<file path="src/rtl/uart_rx_byte_buffer.sv">
// uart_rx_byte_buffer
//   Receive-side byte buffer for the Uart8 receiver. Every completed frame
//   (rising edge of rxDone) is either stored in a synchronous FIFO (good frame)
//   or counted and discarded (rxErr). The consumer pops with rdEn and gets a
//   registered byte plus a one-cycle rdValid strobe on the next clock.
//   Bytes lost to a full FIFO and discarded error frames are tracked in
//   sticky, saturating status that clrStat clears.
//
//   Optional build macro UART_RX_BUF_IDLE_TIMEOUT_EN adds an idle timer:
//   idle rises after IDLE_CYCLES clocks in which the FIFO holds data but sees
//   neither a new frame nor a pop. Without the macro, idle is tied low.
//
// Ports
//   clk        system clock (Uart8 clock domain)
//   rstN       synchronous active-low reset
//   rxDone     Uart8 frame-complete flag, may be held high for many cycles
//   rxErr      Uart8 framing error, qualified by rxDone
//   rxByte     Uart8 received byte
//   rdEn       consumer pop request
//   clrStat    clears overflow, dropCount, errCount
//   rdData     popped byte, valid with rdValid
//   rdValid    one-cycle strobe, one cycle after an accepted pop
//   empty      FIFO holds no entries
//   full       FIFO holds DEPTH entries
//   count      number of entries held
//   overflow   sticky: a good byte was dropped because the FIFO was full
//   dropCount  saturating count of bytes dropped on overflow
//   errCount   saturating count of frames discarded for rxErr
//   idle       data waiting with no activity for IDLE_CYCLES (optional)

module uart_rx_byte_buffer #(
  parameter int DEPTH       = 16,
  parameter int CNT_W       = 8,
  parameter int IDLE_CYCLES = 12000
) (
  input  logic                     clk,
  input  logic                     rstN,
  input  logic                     rxDone,
  input  logic                     rxErr,
  input  logic [7:0]               rxByte,
  input  logic                     rdEn,
  input  logic                     clrStat,
  output logic [7:0]               rdData,
  output logic                     rdValid,
  output logic                     empty,
  output logic                     full,
  output logic [$clog2(DEPTH):0]   count,
  output logic                     overflow,
  output logic [CNT_W-1:0]         dropCount,
  output logic [CNT_W-1:0]         errCount,
  output logic                     idle
);

  localparam int AW = $clog2(DEPTH);
  localparam logic [AW:0] FullCount = (AW+1)'(DEPTH);

  logic [7:0]    mem [DEPTH];
  logic [AW-1:0] wrPtr;
  logic [AW-1:0] rdPtr;
  logic          rxDonePrev;

  logic cap;
  logic goodCap;
  logic errCap;
  logic popOk;
  logic wrOk;
  logic dropEv;

  // One capture per frame, however long rxDone stays high.
  assign cap     = rxDone & ~rxDonePrev;
  assign goodCap = cap & ~rxErr;
  assign errCap  = cap & rxErr;

  assign empty = (count == '0);
  assign full  = (count == FullCount);

  // A pop on an empty FIFO is ignored even if a write lands the same cycle.
  assign popOk = rdEn & ~empty;
  // When full, a same-cycle pop frees the slot the write goes into.
  assign wrOk   = goodCap & (~full | popOk);
  assign dropEv = goodCap & full & ~popOk;

  // Storage carries no reset; count and pointers define what is valid.
  always_ff @(posedge clk) begin
    if (wrOk) begin
      mem[wrPtr] <= rxByte;
    end
  end

  always_ff @(posedge clk) begin
    if (!rstN) begin
      wrPtr      <= '0;
      rdPtr      <= '0;
      count      <= '0;
      rdData     <= '0;
      rdValid    <= 1'b0;
      overflow   <= 1'b0;
      dropCount  <= '0;
      errCount   <= '0;
      // Treat rxDone as already high so a frame in flight at release is skipped.
      rxDonePrev <= 1'b1;
    end else begin
      rxDonePrev <= rxDone;
      rdValid    <= popOk;
      if (popOk) begin
        rdData <= mem[rdPtr];
        rdPtr  <= rdPtr + AW'(1);
      end
      if (wrOk) begin
        wrPtr <= wrPtr + AW'(1);
      end
      count <= count + (AW+1)'(wrOk) - (AW+1)'(popOk);

      // Clear has priority; an event coinciding with it is not recorded.
      if (clrStat) begin
        overflow  <= 1'b0;
        dropCount <= '0;
        errCount  <= '0;
      end else begin
        if (dropEv) begin
          overflow <= 1'b1;
          if (dropCount != '1) begin
            dropCount <= dropCount + CNT_W'(1);
          end
        end
        if (errCap && (errCount != '1)) begin
          errCount <= errCount + CNT_W'(1);
        end
      end
    end
  end

`ifdef UART_RX_BUF_IDLE_TIMEOUT_EN
  localparam int IW = $clog2(IDLE_CYCLES + 1);
  localparam logic [IW-1:0] IdleMax = IW'(IDLE_CYCLES);

  logic [IW-1:0] idleCnt;

  always_ff @(posedge clk) begin
    if (!rstN) begin
      idleCnt <= '0;
    end else if (cap || popOk) begin
      idleCnt <= '0;
    end else if (!empty && (idleCnt != IdleMax)) begin
      idleCnt <= idleCnt + IW'(1);
    end
  end

  assign idle = (idleCnt == IdleMax) & ~empty;
`else
  // Constant 0; IDLE_CYCLES is non-negative and only sizes the optional timer.
  assign idle = (IDLE_CYCLES < 0);
`endif

endmodule

</file>
<file path="config.mk">
export PLATFORM = asap7
export DESIGN_NAME = uart_rx_byte_buffer
export DESIGN_NICKNAME = d
export VERILOG_FILES = /design/src/rtl/uart_rx_byte_buffer.sv
export SDC_FILE = /design/constraint.sdc
export NUM_CORES = 1
export LEC_CHECK = 0
export BUFFER_PORTS_ARGS = -buffer_cell BUFx2_ASAP7_75t_R
export CORE_ASPECT_RATIO = 1.2
export CORE_MARGIN = 1
export CORE_UTILIZATION = 30
export CORNER = TC
export CTS_CLUSTER_SIZE = 30
export DETAILED_ROUTE_END_ITERATION = 16
export PLACE_DENSITY_LB_ADDON = 0.1
export SETUP_SLACK_MARGIN = 15.0
export SLEW_MARGIN = 20
export SYNTH_ARGS = -nofsm -noshare
export SYNTH_HDL_FRONTEND = slang
export SYNTH_SLANG_ARGS = --single-unit
</file>
<file path="constraint.sdc">
# times in ps, capacitances in fF
create_clock -name clk -period 850 [get_ports clk]
set_input_delay 85 -clock clk [delete_from_list [all_inputs] [get_ports clk]]
set_output_delay 85 -clock clk [all_outputs]
set_load 5 [all_outputs]
</file>
---- After elaboration in Yosys (flattened, before gate mapping) ----
Memories as Yosys holds them, arrays and structs flattened. A register that Yosys moved wholly into a read port is not among the register bits.
Cells that the tools add are included.
word-level totals
  flip-flop bits (word level) ............. 32
  input port bits ......................... 14
  memories ................................ 1
  word-level logic and storage cells ...... 39
  output and inout bits ................... 34
  RAM bits ................................ 128
memories
  memory  words  width  read ports  clocked after Yosys merged registers in  write ports  RTL line  source
  mem     16     8      1           1                                        1            57        logic [7:0] mem [DEPTH];
cells by class
  multiplexer cells ....................... 2
  eq/ne operators ......................... 3
  bitwise operators ....................... 14
  $add $sub $neg .......................... 6
  reduce and logical (&&, ||, !) cells .... 5
operator list
  kind                 count
  $add 8x1->8 const B  2
  $ne 8x8->1 const B   2
  $add 4x1->4 const B  2
  $and 1x1->1          7
  $not 1->1            6
  $add 5x1->5          1
  $eq 5x5->1 const B   1
  $logic_not 5->1      1
  $sub 5x1->5          1
  $mux 1               2
  $reduce_and 2->1     1
  $reduce_or 2->1      1
  $logic_and 1x1->1    1
  $logic_not 1->1      1
  $or 1x1->1           1

---- Depth between registers and ports, before layout ----
Gate-level depths: netlist of the first run.
  depth in word-level cells ............... 7
  gate-level depth with buffers ........... 12
  gate-level depth less buffers ........... 10

---- Worst setup path before layout of the first run ----
Ideal clock, no wire load.
  path kind ............................... register to register
  start ................................... reg count[2]
  end ..................................... reg count[4]
  slack ................................... 465.1 ps
  buffers on the path ..................... 1
  arrival time ............................ 367.8 ps
  cell stages (with the launch flop) ...... 12
  clock period less this slack ............ 384.9 ps
  required time ........................... 832.8 ps
  library setup time ...................... 17.2 ps
  cells stage by stage .................... DFFHQNx1 > BUFx6f > AND5x1 > OR2x2 > AOI21x1 > OR2x2 > FAx1 > INVx1 > OR4x1 > AND2x2 > XNOR2x2 > AND2x2
between the ends
  cells in the longest elaborated chain, start to end .. 7
  elaborated cells on any way between the ends .. 9
  classes of those cells .................. add/sub (2); eq/ne (1); bitwise (5); reduce/logical (1)
RTL lines
  element                 RTL line  source
  start, declared         47        output logic [$clog2(DEPTH):0] count,
  start signal, assigned  112       count <= count + (AW+1)'(wrOk) - (AW+1)'(popOk);
  $logic_not 5->1 (*)     74        assign empty = (count == '0);
  named net empty         45        output logic empty,
  $not 1->1 (*)           78        assign popOk = rdEn & ~empty;
  $and 1x1->1 (*)         78
  $or 1x1->1              80        assign wrOk = goodCap & (~full | popOk);
  $and 1x1->1             80
  $add 5x1->5             112
  $sub 5x1->5 (*)         112
Mark *: on every way through the listed nets, which the timed path passes. The rest lies on a longest branch.
A chain may end at the register's enable or synchronous reset.

---- Final worst setup path of the first run ----
  start ................................... reg count[1]
  end ..................................... reg count[4]
between the ends
  cells in the longest elaborated chain, start to end .. 7
  elaborated cells on any way between the ends .. 9
  classes of those cells .................. add/sub (2); eq/ne (1); bitwise (5); reduce/logical (1)
RTL lines
  element          RTL line
  $logic_not 5->1  74
  $not 1->1        78
  $and 1x1->1      78
  $or 1x1->1       80
  $and 1x1->1      80
  $add 5x1->5      112
  $sub 5x1->5 (*)  112
Every way passes the cells marked *; elsewhere a longest branch is shown, timed or not.

==> impl_metrics.ini, run 1 <==
[run_status]
status = finished clean

[cells_and_area]
final_cell_mix = DFFHQNx1, NAND2x1, INVx1
antenna-diode-count = 0
multi_input_area_um2 = 54.5
fill_cells = 1773
area_delta_synth_final_pct = 7.97
final_util_pct = 32.7
drive_gt1_share_pct = 27.1
seq_area_um2 = 49.0
layout_commonest_cell = DFFHQNx1
nets = 914

[logic_synthesis]
yosysUniqueCellTypes = 32
synthXorXnorAreaFrac_pct = 2.09
ys_seq_area_share_pct = 42.6
syn_nets = 922
synth_seq_cells = 168
synth-compound-area-share_pct = 21.2
synth-simple-area-share_pct = 23.9
async_reset_ff_share_pct = 0
synth_fa_ha_area_share_pct = 0.177
synth_area_um2 = 115
syn_area_per_cell_um2 = 0.127
synth-main-ff-cell = DFFHQNx1
synth_comb_area_leader = simple AND/OR/NAND/NOR gates
yosys_warnings = 1
synthCells = 907

[pwr]
vdd_ir_drop_max_v = 0.00200
p_sw_share_pct = 29.8
powerDensity_mw_per_mm2 = 5860
seqPwrFrac_pct = 39.1
power_switching_w = 0.000217
clockPowerShare_pct = 37.6
p_int_w = 0.000511
p_leak_nw = 118
p_comb_share_pct = 23.3

[global_routing]
grt_remaining_overflow = 0
grt_max_degree = 110
grt_pass1_vias = 6665
grt_pass1_wl_um = 3820
grt_usage_pct = 6.82

[worst_setup_path]
critPathKind = register to register
cp_cell_sequence = AND5x1 -> OR2x2 -> AOI21x1 -> OR2x2 -> FAx1 -> INVx1 -> OR4x1 -> AND2x2 -> XNOR2x2 -> AND2x2
critPathRequiredTime_ps = 915
path_max_fanout = 23
worst_setup_path_end_kind = register
start_kind = register
worst_ep_arrival_time_ps = 490
cpLargestDelayFamily = simple AND/OR/NAND/NOR gates
reg2regPathDepth = 10
crit_buf_inv = 1
slowest_delay_ps = 70
rr_startpoint = count[1]
rrSetupSlack_ps = 424
regToRegEndpoint = count[4]
cp_slowest_cell = DFFHQNx1

[die]
row_count = 79
die_height_um = 23.5
fp.dieArea_um2 = 466
io_pins = 48
die_w_um = 19.9
core_um2 = 380
initial_core_util_pct = 30.3

[placement]
gp_congestion = 0.527
port_buffers = 46
dp_hpwl_um = 1620
pre_cts_slack_ps = 412

[clock_network]
cts_tree = built
cts.clk_slew.worst_paths_ps = 13
clock_latency_ps = 83
cts_hold_buf = 0
clockBufferDepth = 2
cts_sinks = 168
cts-root-buf = BUFx8
post_cts_resized = 0
cts_setup_buffers = 0
cts_max_level = 4
cts_buffers = 17

[sta]
slew_violations = 0
fin_skew_ps = 8.46
slew_headroom_pct = 34.4
rsz0062_at_grt = false
fin_crit_sh_pct = 50.1
hold_viol_final = 0
worst_pin_slew_ps = 210
fin_ws_ps = 424
fmax_ghz = 2.35
setup_tns_ps = 0
setup_viol = 0
fin_crit_ps = 426
hold_ws_ps = 33.1

[run]
cap_viol_max_count = 0

[drt]
wl_per_cell_um = 2.39
dr.first_iter.drc_count = 131
vias = 7311
drc = 0
dr.pass1.iters = 3
wl_um = 2560
ant_nets = 0
viasPerCell = 6.83

[worst_hold_path]
holdCritStartpoint = rxDone
whs_endpoint = rxDonePrev
hold_depth = 2
worstHoldPathType = primary input to register
-- metrics by stage --
step / std cells / power (W) / area (um^2)
3_3_place_gp: 1037 / 0.000459 / 116
3_5_place_dp: 1037 / 0.000458 / 116
4_1_cts: 1069 / 0.000730 / 124
6_report: 1070 / 0.000728 / 124
5_1_grt: 1070 / 0.000749 / 124
2_1_floorplan: 907 / 0.000436 / 115
-- synthesized netlist by cell type, types with 2 or more instances --
library cell | n | share of area, %
AND2x2 | 24 | 1.8
AND3x1 | 24 | 1.8
AND4x1 | 5 | 0.44
AND5x1 | 2 | 0.20
AO21x1 | 104 | 7.9
AO21x2 | 2 | 0.18
AOI211x1 | 3 | 0.46
AOI21x1 | 4 | 0.41
BUFx2 | 48 | 3.0
BUFx3 | 13 | 0.99
BUFx6f | 15 | 1.9
DFFHQNx1 | 168 | 43
INVx1 | 108 | 4.1
NAND2x1 | 113 | 8.6
NOR2x1 | 102 | 7.8
OA211x2 | 66 | 6.7
OA21x2 | 32 | 2.8
OA33x2 | 16 | 2.0
OAI21x1 | 4 | 0.41
OR2x2 | 7 | 0.53
OR3x1 | 8 | 0.61
OR4x1 | 10 | 0.89
OR5x1 | 7 | 0.71
XNOR2x2 | 14 | 2.0
-- final cells by class --
type,count,share of cell area [%]
well taps,158,3.71
clock inverters,7,0.516
clock buffers,25,5.39
repair buffers,49,3.24
inverters,108,3.80
tie cells,1,0.0352
flip-flops and latches,168,39.4
multi-input cells,554,43.9
-- power by group through the flow --
stage / sequential (W) / clock, W / combinational [W]
after floorplan: 0.000282 / 0 / 0.000154
after global placement: 0.000292 / 0 / 0.000167
after detailed placement: 0.000292 / 0 / 0.000166
after CTS: 0.000285 / 0.000278 / 0.000167
after global routing: 0.000286 / 0.000285 / 0.000178
final: 0.000285 / 0.000274 / 0.000170
-- registers in the layout, summed over array words and instances, names as in the netlist --
| signal | cells |
|---|---|
| mem | 128 |
| wrPtr | 4 |
| overflow | 1 |
| rdPtr | 4 |
| rxDonePrev | 1 |
| count | 5 |
| rdValid | 1 |
| errCount | 8 |
| dropCount | 8 |
| rdData | 8 |
-- worst register-to-register path, stage by stage, from the launching register on --
cell	delay, ps
DFFHQNx1	70
AND5x1	54
OR2x2	67
AOI21x1	32
OR2x2	33
FAx1	34
INVx1	15
OR4x1	38
AND2x2	22
XNOR2x2	27
AND2x2	19
-- worst max-delay path by stage --
stage                     startpoint       end  slack [ps]  depth (start not counted)
after detailed placement        rdEn  count[4]         412                         11
after global routing        count[0]  count[4]         406                         10
final                       count[1]  count[4]         424                         10
after global placement          rdEn  count[4]         411                         11
after CTS                   count[2]  count[4]         422                         10
after floorplan             count[2]  count[4]         465                         11
-- logic make-up (layout without fill, tap and decap cells) --
family	Yosys count	in the layout
AND/OR/NAND/NOR	305	305
AO/OA/AOI/OAI	233	233
buffers and inverters	184	189
flip-flops	168	168
XOR/XNOR	15	15
adder cells (fa/ha/maj)	1	1
other	1	1
-- routing by layer --
layer	global-route usage (%)	wire, um	up-vias	part of all wire [%]
M7	0	0	-	0
M1	-	-	2975	-
M6	0	0	0	0
M4	1.67	89	50	3.5
M5	2.17	65	0	2.5
M2	15.1	1100	4077	43
M3	14.3	1310	209	51
Note: power is estimated with default switching activity, not from simulation.
==> run 2, diff against run 1 <==
--- a/config.mk
+++ b/config.mk
@@ -5,6 +5,7 @@
 export SDC_FILE = /design/constraint.sdc
 export NUM_CORES = 1
 export LEC_CHECK = 0
+export ABC_AREA = 1
 export BUFFER_PORTS_ARGS = -buffer_cell BUFx2_ASAP7_75t_R
 export CORE_ASPECT_RATIO = 1.2
 export CORE_MARGIN = 1
==> constraint.sdc (replaced) <==
# times in ps, capacitances in fF
create_clock -name clk -period 360 [get_ports clk]
set_input_delay 36 -clock clk [delete_from_list [all_inputs] [get_ports clk]]
set_output_delay 36 -clock clk [all_outputs]
set_load 5 [all_outputs]
==> run 2 against run 1 <==
Compared with the run above:
- combinational power rose to 2.7 times the previous value
- critical endpoint is now mem[15][7]
- fmax up 27%
- first-iteration DRC count up 17%
- largest cell class unchanged
- die area up 3.5%
- sequential share of layout area down 2.5 points
- synthesized cell count up 0.99%
- critical path type unchanged
==> impl_metrics.ini, run 2 <==
[pwr]
power_switching_w = 0.000544
p_comb_share_pct = 25.4
p_int_w = 0.00123
p_sw_share_pct = 30.6
p_leak_nw = 128
clockPowerShare_pct = 38.7
powerDensity_mw_per_mm2 = 13400
finalPower_w = 0.00177
seqPwrFrac_pct = 35.9
vdd_ir_drop_max_v = 0.00465

[logic_synthesis]
synthCells = 916
synth-simple-area-share_pct = 20.0
synth_comb_area_leader = compound AO/OA/AOI/OAI gates
synthXorXnorAreaFrac_pct = 0.805
synth_seq_cells = 168
synth.area.top_cells = DFFHQNx1, AO21x1, AOI21x1
async_reset_ff_share_pct = 0
syn_area_per_cell_um2 = 0.130
synth-main-ff-cell = DFFHQNx1
ys_seq_area_share_pct = 41.0
synth_top_area_cell = DFFHQNx1
syn_nets = 931
synth_commonest_cells = DFFHQNx1, AO21x1, AOI21x1
yosysUniqueCellTypes = 29
synth-compound-area-share_pct = 30.1
synth_area_um2 = 119
synth_fa_ha_area_share_pct = 0.171
synth_top_area_share_pct = 41.0
yosys_warnings = 1
yosysMostFrequentCell = DFFHQNx1

[worst_setup_path]
critPathCapture = mem[15][7]
path_max_fanout = 17
reg2regPathDepth = 10
critPathKind = register to register
critPathMostFrequentCell = NAND2x2
regToRegEndpoint = mem[15][7]
critPathRequiredTime_ps = 432
worst_ep_arrival_time_ps = 406
worst_setup_path_end_kind = register
rr_startpoint = count[2]
crit_cells = 10
crit_buf_inv = 3
rrSetupSlack_ps = 26
start_kind = register
cp_cell_sequence = NAND2x2 -> NOR2x2 -> NAND2x2 -> OAI21x1 -> INVx4 -> BUFx3 -> AND4x1 -> BUFx4f -> NOR2x1 -> AO21x1
slowest_delay_ps = 63
cp-startpoint = count[2]
cp_slowest_cell = DFFHQNx1
cpLargestDelayFamily = simple AND/OR/NAND/NOR gates

[placement]
gp_congestion = 0.550
port_buffers = 46
dp_hpwl_um = 1920
place_inst = 1065

[clock_network]
cts_buffers = 17
cts_sinks = 168
clockBufferDepth = 2
cts.clk_slew.worst_paths_ps = 13
cts_tree = built
cts-root-buf = BUFx8
clock_latency_ps = 81
cts_max_level = 4

[drt]
dr.pass1.iters = 4
dr.first_iter.drc_count = 153
wl_um = 2910
viasPerCell = 7.36
drc = 0
ant_nets = 0
wl_per_cell_um = 2.61
vias = 8200

[cells_and_area]
largest_reg_flops = 128
nets = 956
antenna-diode-count = 0
stdcell_count = 1114
layout_commonest_cell = DFFHQNx1
drive_gt1_share_pct = 24.7
area_delta_synth_final_pct = 11.0
final_cell_mix = DFFHQNx1, AO21x1, AOI21x1
max_flop_register = mem

[sta]
fin_crit_sh_pct = 92.8
setup_viol = 0
fin_crit_ps = 334
setup_tns_ps = 0
slew_violations = 0
worst_pin_slew_ps = 141
fmax_ghz = 2.99
rsz0062_at_grt = true
fin_skew_ps = 7.19
slew_headroom_pct = 55.9
hold_viol_final = 0

[global_routing]
grt_remaining_overflow = 0
grt_max_degree = 66
grt_pass1_vias = 7498
grt_usage_pct = 7.48
grt_pass1_wl_um = 4390

[die]
core_um2 = 392
fp.dieArea_um2 = 482
die_w_um = 20.2
row_count = 80
initial_core_util_pct = 30.5
die_height_um = 23.9
io_pins = 48

[worst_hold_path]
worstHoldPathType = primary input to register
holdCritStartpoint = clrStat

[run]
cap_viol_max_count = 0

[run_status]
status = finished clean
[run 2: cell types whose count changed in the layout (fill, tap and decap cells not counted), moves of 13 or more]
cell / delta
OR3x1: +13
AOI21x1: +105
INVx1: -48
BUFx3: +23
NAND2x1: -40
OA21x2: +39
AO21x1: +59
OA211x2: -66
NAND2x2: +15
AND5x1: +54
XNOR2x2: -14
OA33x2: -16
NOR2x1: -75
[run 2: cell type report]
| type | count | area, um^2 |
|---|---|---|
| Sequential cell | 168 | 49.0 |
| Multi-Input combinational cell | 605 | 61.0 |
| Inverter | 63 | 2.83 |
| Fill cell | 1852 | 259 |
| Clock inverter | 7 | 1.17 |
| Clock buffer | 25 | 7.14 |
| Tap cell | 160 | 4.67 |
| Timing Repair Buffer | 85 | 6.81 |
| Tie cell | 1 | 0.0437 |
[run 2: timing repair]
item | 4_1_cts | 5_1_grt
hold endpoints to repair | 76 | 0
gates cloned | 0 | 0
pin swaps | 1 | 6
hold buffers | 11 | 0
setup buffers | 1 | 5
resized for setup | 0 | 1
setup endpoints to repair | 3 | 9
[run 2: through the flow]
step / area, um^2 / hold slack, ps / setup WS [ps] / util (%)
after floorplan: 119 / 36.9 / 36.5 / -
after global placement: 123 / 51.7 / 15.3 / 31.4
after detailed placement: 123 / 52.3 / 11.5 / 31.4
after CTS: 132 / 5.61 / 18.5 / 33.7
after global routing: 133 / 7.23 / 13.2 / 33.9
final: 133 / 7.06 / 25.8 / 33.9
[run 2: worst register-to-register path: cells and delay by family, from the launching register on]
kind / cells / stage delay, ps
AO/OA/AOI/OAI: 2 / 51
buffers and inverters: 3 / 89
AND/OR/NAND/NOR: 5 / 124
flip-flops: 1 / 63
[run 2: worst min path at each step]
stage / end / slack (ps) / cells after the start
2_1_floorplan: count[3] / 37 / 2
3_3_place_gp: mem[10][4] / 52 / 1
3_5_place_dp: mem[10][2] / 52 / 1
4_1_cts: dropCount[0] / 6 / 4
5_1_grt: dropCount[0] / 7 / 4
6_report: dropCount[0] / 7 / 4
[run 2: power by group through the flow]
stage          clock network [W]  registers, W  logic, W
3_5_place_dp                   0      0.000654  0.000441
3_3_place_gp                   0      0.000654  0.000443
2_1_floorplan                  0      0.000650  0.000360
6_report                0.000688      0.000637  0.000451
5_1_grt                 0.000714      0.000638  0.000477
4_1_cts                 0.000699      0.000638  0.000444
[run 2: cells by family (layout without fill, tap and decap cells)]
kind of cell / Yosys count / in the layout
AO/OA/AOI/OAI: 358 / 358
XOR/XNOR: 6 / 6
adder cells (fa/ha/maj): 1 / 1
buffers and inverters: 142 / 180
flip-flops: 168 / 168
other: 1 / 1
AND/OR/NAND/NOR: 240 / 240
[run 2: layer usage]
metal  global-route usage (%)  part of all wire [%]  vias up  wire, um
M1                          -                     -     3240         -
M2                       17.6                    44     4657      1270
M3                       15.0                    49      265      1440
M4                       1.60                   4.7       38       136
M5                       2.13                   2.1        0        61
M6                          0                     0        0         0
M7                          0                     0        -         0
==> run 3, diff against run 2 <==
--- a/config.mk
+++ b/config.mk
@@ -6,13 +6,12 @@
 export NUM_CORES = 1
 export LEC_CHECK = 0
 export ABC_AREA = 1
-export BUFFER_PORTS_ARGS = -buffer_cell BUFx2_ASAP7_75t_R
 export CORE_ASPECT_RATIO = 1.2
 export CORE_MARGIN = 1
 export CORE_UTILIZATION = 30
 export CORNER = TC
-export CTS_CLUSTER_SIZE = 30
 export DETAILED_ROUTE_END_ITERATION = 16
+export DONT_BUFFER_PORTS = 1
 export PLACE_DENSITY_LB_ADDON = 0.1
 export SETUP_SLACK_MARGIN = 15.0
 export SLEW_MARGIN = 20
==> run 3 against run 2 <==
Compared with the run above:
- core utilization down 0.42 points
- total power down 2.9%
- highest routed layer unchanged
- clock power down 4.2%
- cell count down 2.1%
- count of clock-buffer cells in the layout down 1
- flip-flop and latch count unchanged
- clock skew up 0.50 ps
==> impl_metrics.ini, run 3 (same netlist as run 2, synthesis figures left out) <==
[drt]
viasPerCell = 7.45
drc = 0
wl_per_cell_um = 2.67
ant_nets = 0
vias = 8124
wl_um = 2910
dr.pass1.iters = 7
dr.first_iter.drc_count = 120

[clock_network]
cts.clk_slew.worst_paths_ps = 13
cts_tree = built
cts_buffers = 17
cts_sinks = 168
clockBufferDepth = 2
cts-root-buf = BUFx8
cts_max_level = 4
clock_latency_ps = 82

[global_routing]
grt_pass1_vias = 7182
grt_remaining_overflow = 0
grt_max_degree = 66
grt_usage_pct = 7.42
grt_pass1_wl_um = 4340

[cells_and_area]
antenna-diode-count = 0
drive_gt1_share_pct = 23.1
final_util_pct = 33.4
area_delta_synth_final_pct = 9.63
max_flop_register = mem
layout_commonest_cell = DFFHQNx1
largest_reg_flops = 128
nets = 933
final_cell_mix = DFFHQNx1, AO21x1, AOI21x1
stdcell_count = 1091

[placement]
gp_congestion = 0.545
place_inst = 1022
port_buffers = 0
dp_hpwl_um = 1920

[sta]
worst_pin_slew_ps = 125
hold_ws_ps = 6.75
hold_viol_final = 0
slew_violations = 0
setup_tns_ps = 0
setup_viol = 0
fin_skew_ps = 7.70
slew_headroom_pct = 60.8
fin_crit_ps = 338
fin_crit_sh_pct = 93.8
fmax_ghz = 2.96
rsz0062_at_grt = true

[worst_setup_path]
critPathKind = register to register
worst_ep_arrival_time_ps = 403
start_kind = register
rrSetupSlack_ps = 22
path_max_fanout = 5
critPathRequiredTime_ps = 425
worst_setup_path_end_kind = register

[die]
fp.dieArea_um2 = 482
die_w_um = 20.2
row_count = 80
io_pins = 48
initial_core_util_pct = 30.5
core_um2 = 392
die_height_um = 23.9

[run]
cap_viol_max_count = 0

[pwr]
powerDensity_mw_per_mm2 = 13200
vdd_ir_drop_max_v = 0.00494
p_leak_nw = 126

[run_status]
status = finished clean

[worst_hold_path]
worstHoldPathType = primary input to register
## run 3: cell types whose count changed in the layout (fill, tap and decap cells not counted), sizes merged
cell,change
BUF,-24
CKINVDC,+1
## run 3: report_power, final
group / switching, W / leakage, nW / internal [W] / total [W]
combinational: 0.000256 / 78.0 / 0.000171 / 0.000427
sequential: 0.0000255 / 36.2 / 0.000611 / 0.000637
clock: 0.000258 / 11.4 / 0.000401 / 0.000659
## run 3: layout make-up
| type | count | area, um^2 |
|---|---|---|
| clock buffer | 24 | 6.62 |
| multi-input combinational | 605 | 61.0 |
| inverter | 63 | 2.83 |
| tie | 1 | 0.0437 |
| clock inverter | 8 | 1.49 |
| sequential | 168 | 49.0 |
| tap | 160 | 4.67 |
| timing repair buffer | 62 | 5.32 |
| fill | 1897 | 261 |
## run 3: worst paths after layout
path,startpoint,end,depth (start not counted)
max,count[1],count[4],11
min,rdEn,rdValid,4
max reg2reg,count[1],count[4],11
min reg2reg,mem[10][1],mem[10][1],1
## run 3: metal layers
metal / global-route usage, % / wire length (um) / vias up
M7: 0 / 0 / -
M6: 0 / 0 / 0
M5: 1.72 / 44 / 0
M4: 1.77 / 143 / 29
M3: 14.7 / 1420 / 271
M2: 17.9 / 1300 / 4630
M1: - / - / 3194
## run 3: critical path, stage by stage, from the launching register on
cell	delay, ps
DFFHQNx1	65
NAND2x2	29
NOR2x2	21
AOI21x1	27
AND2x2	34
OAI21x1	20
FAx1	39
BUFx3	27
AO21x1	18
AO21x1	21
NAND2x1	10
NOR2x1	11
## run 3: timing repair
action / 4_1_cts / 5_1_grt
hold buffers: 31 / 0
setup buffers: 0 / 6
setup endpoints to repair: 0 / 12
hold endpoints to repair: 92 / 0
resized for setup: 0 / 2
## run 3: metrics by stage
step,setup slack [ps],instance area (um^2),power [W]
after global routing,5.20,131,0.00178
after detailed placement,27.5,120,0.00107
final,22.2,131,0.00172
after floorplan,36.5,119,0.00101
after CTS,19.1,130,0.00173
after global placement,30.1,120,0.00107
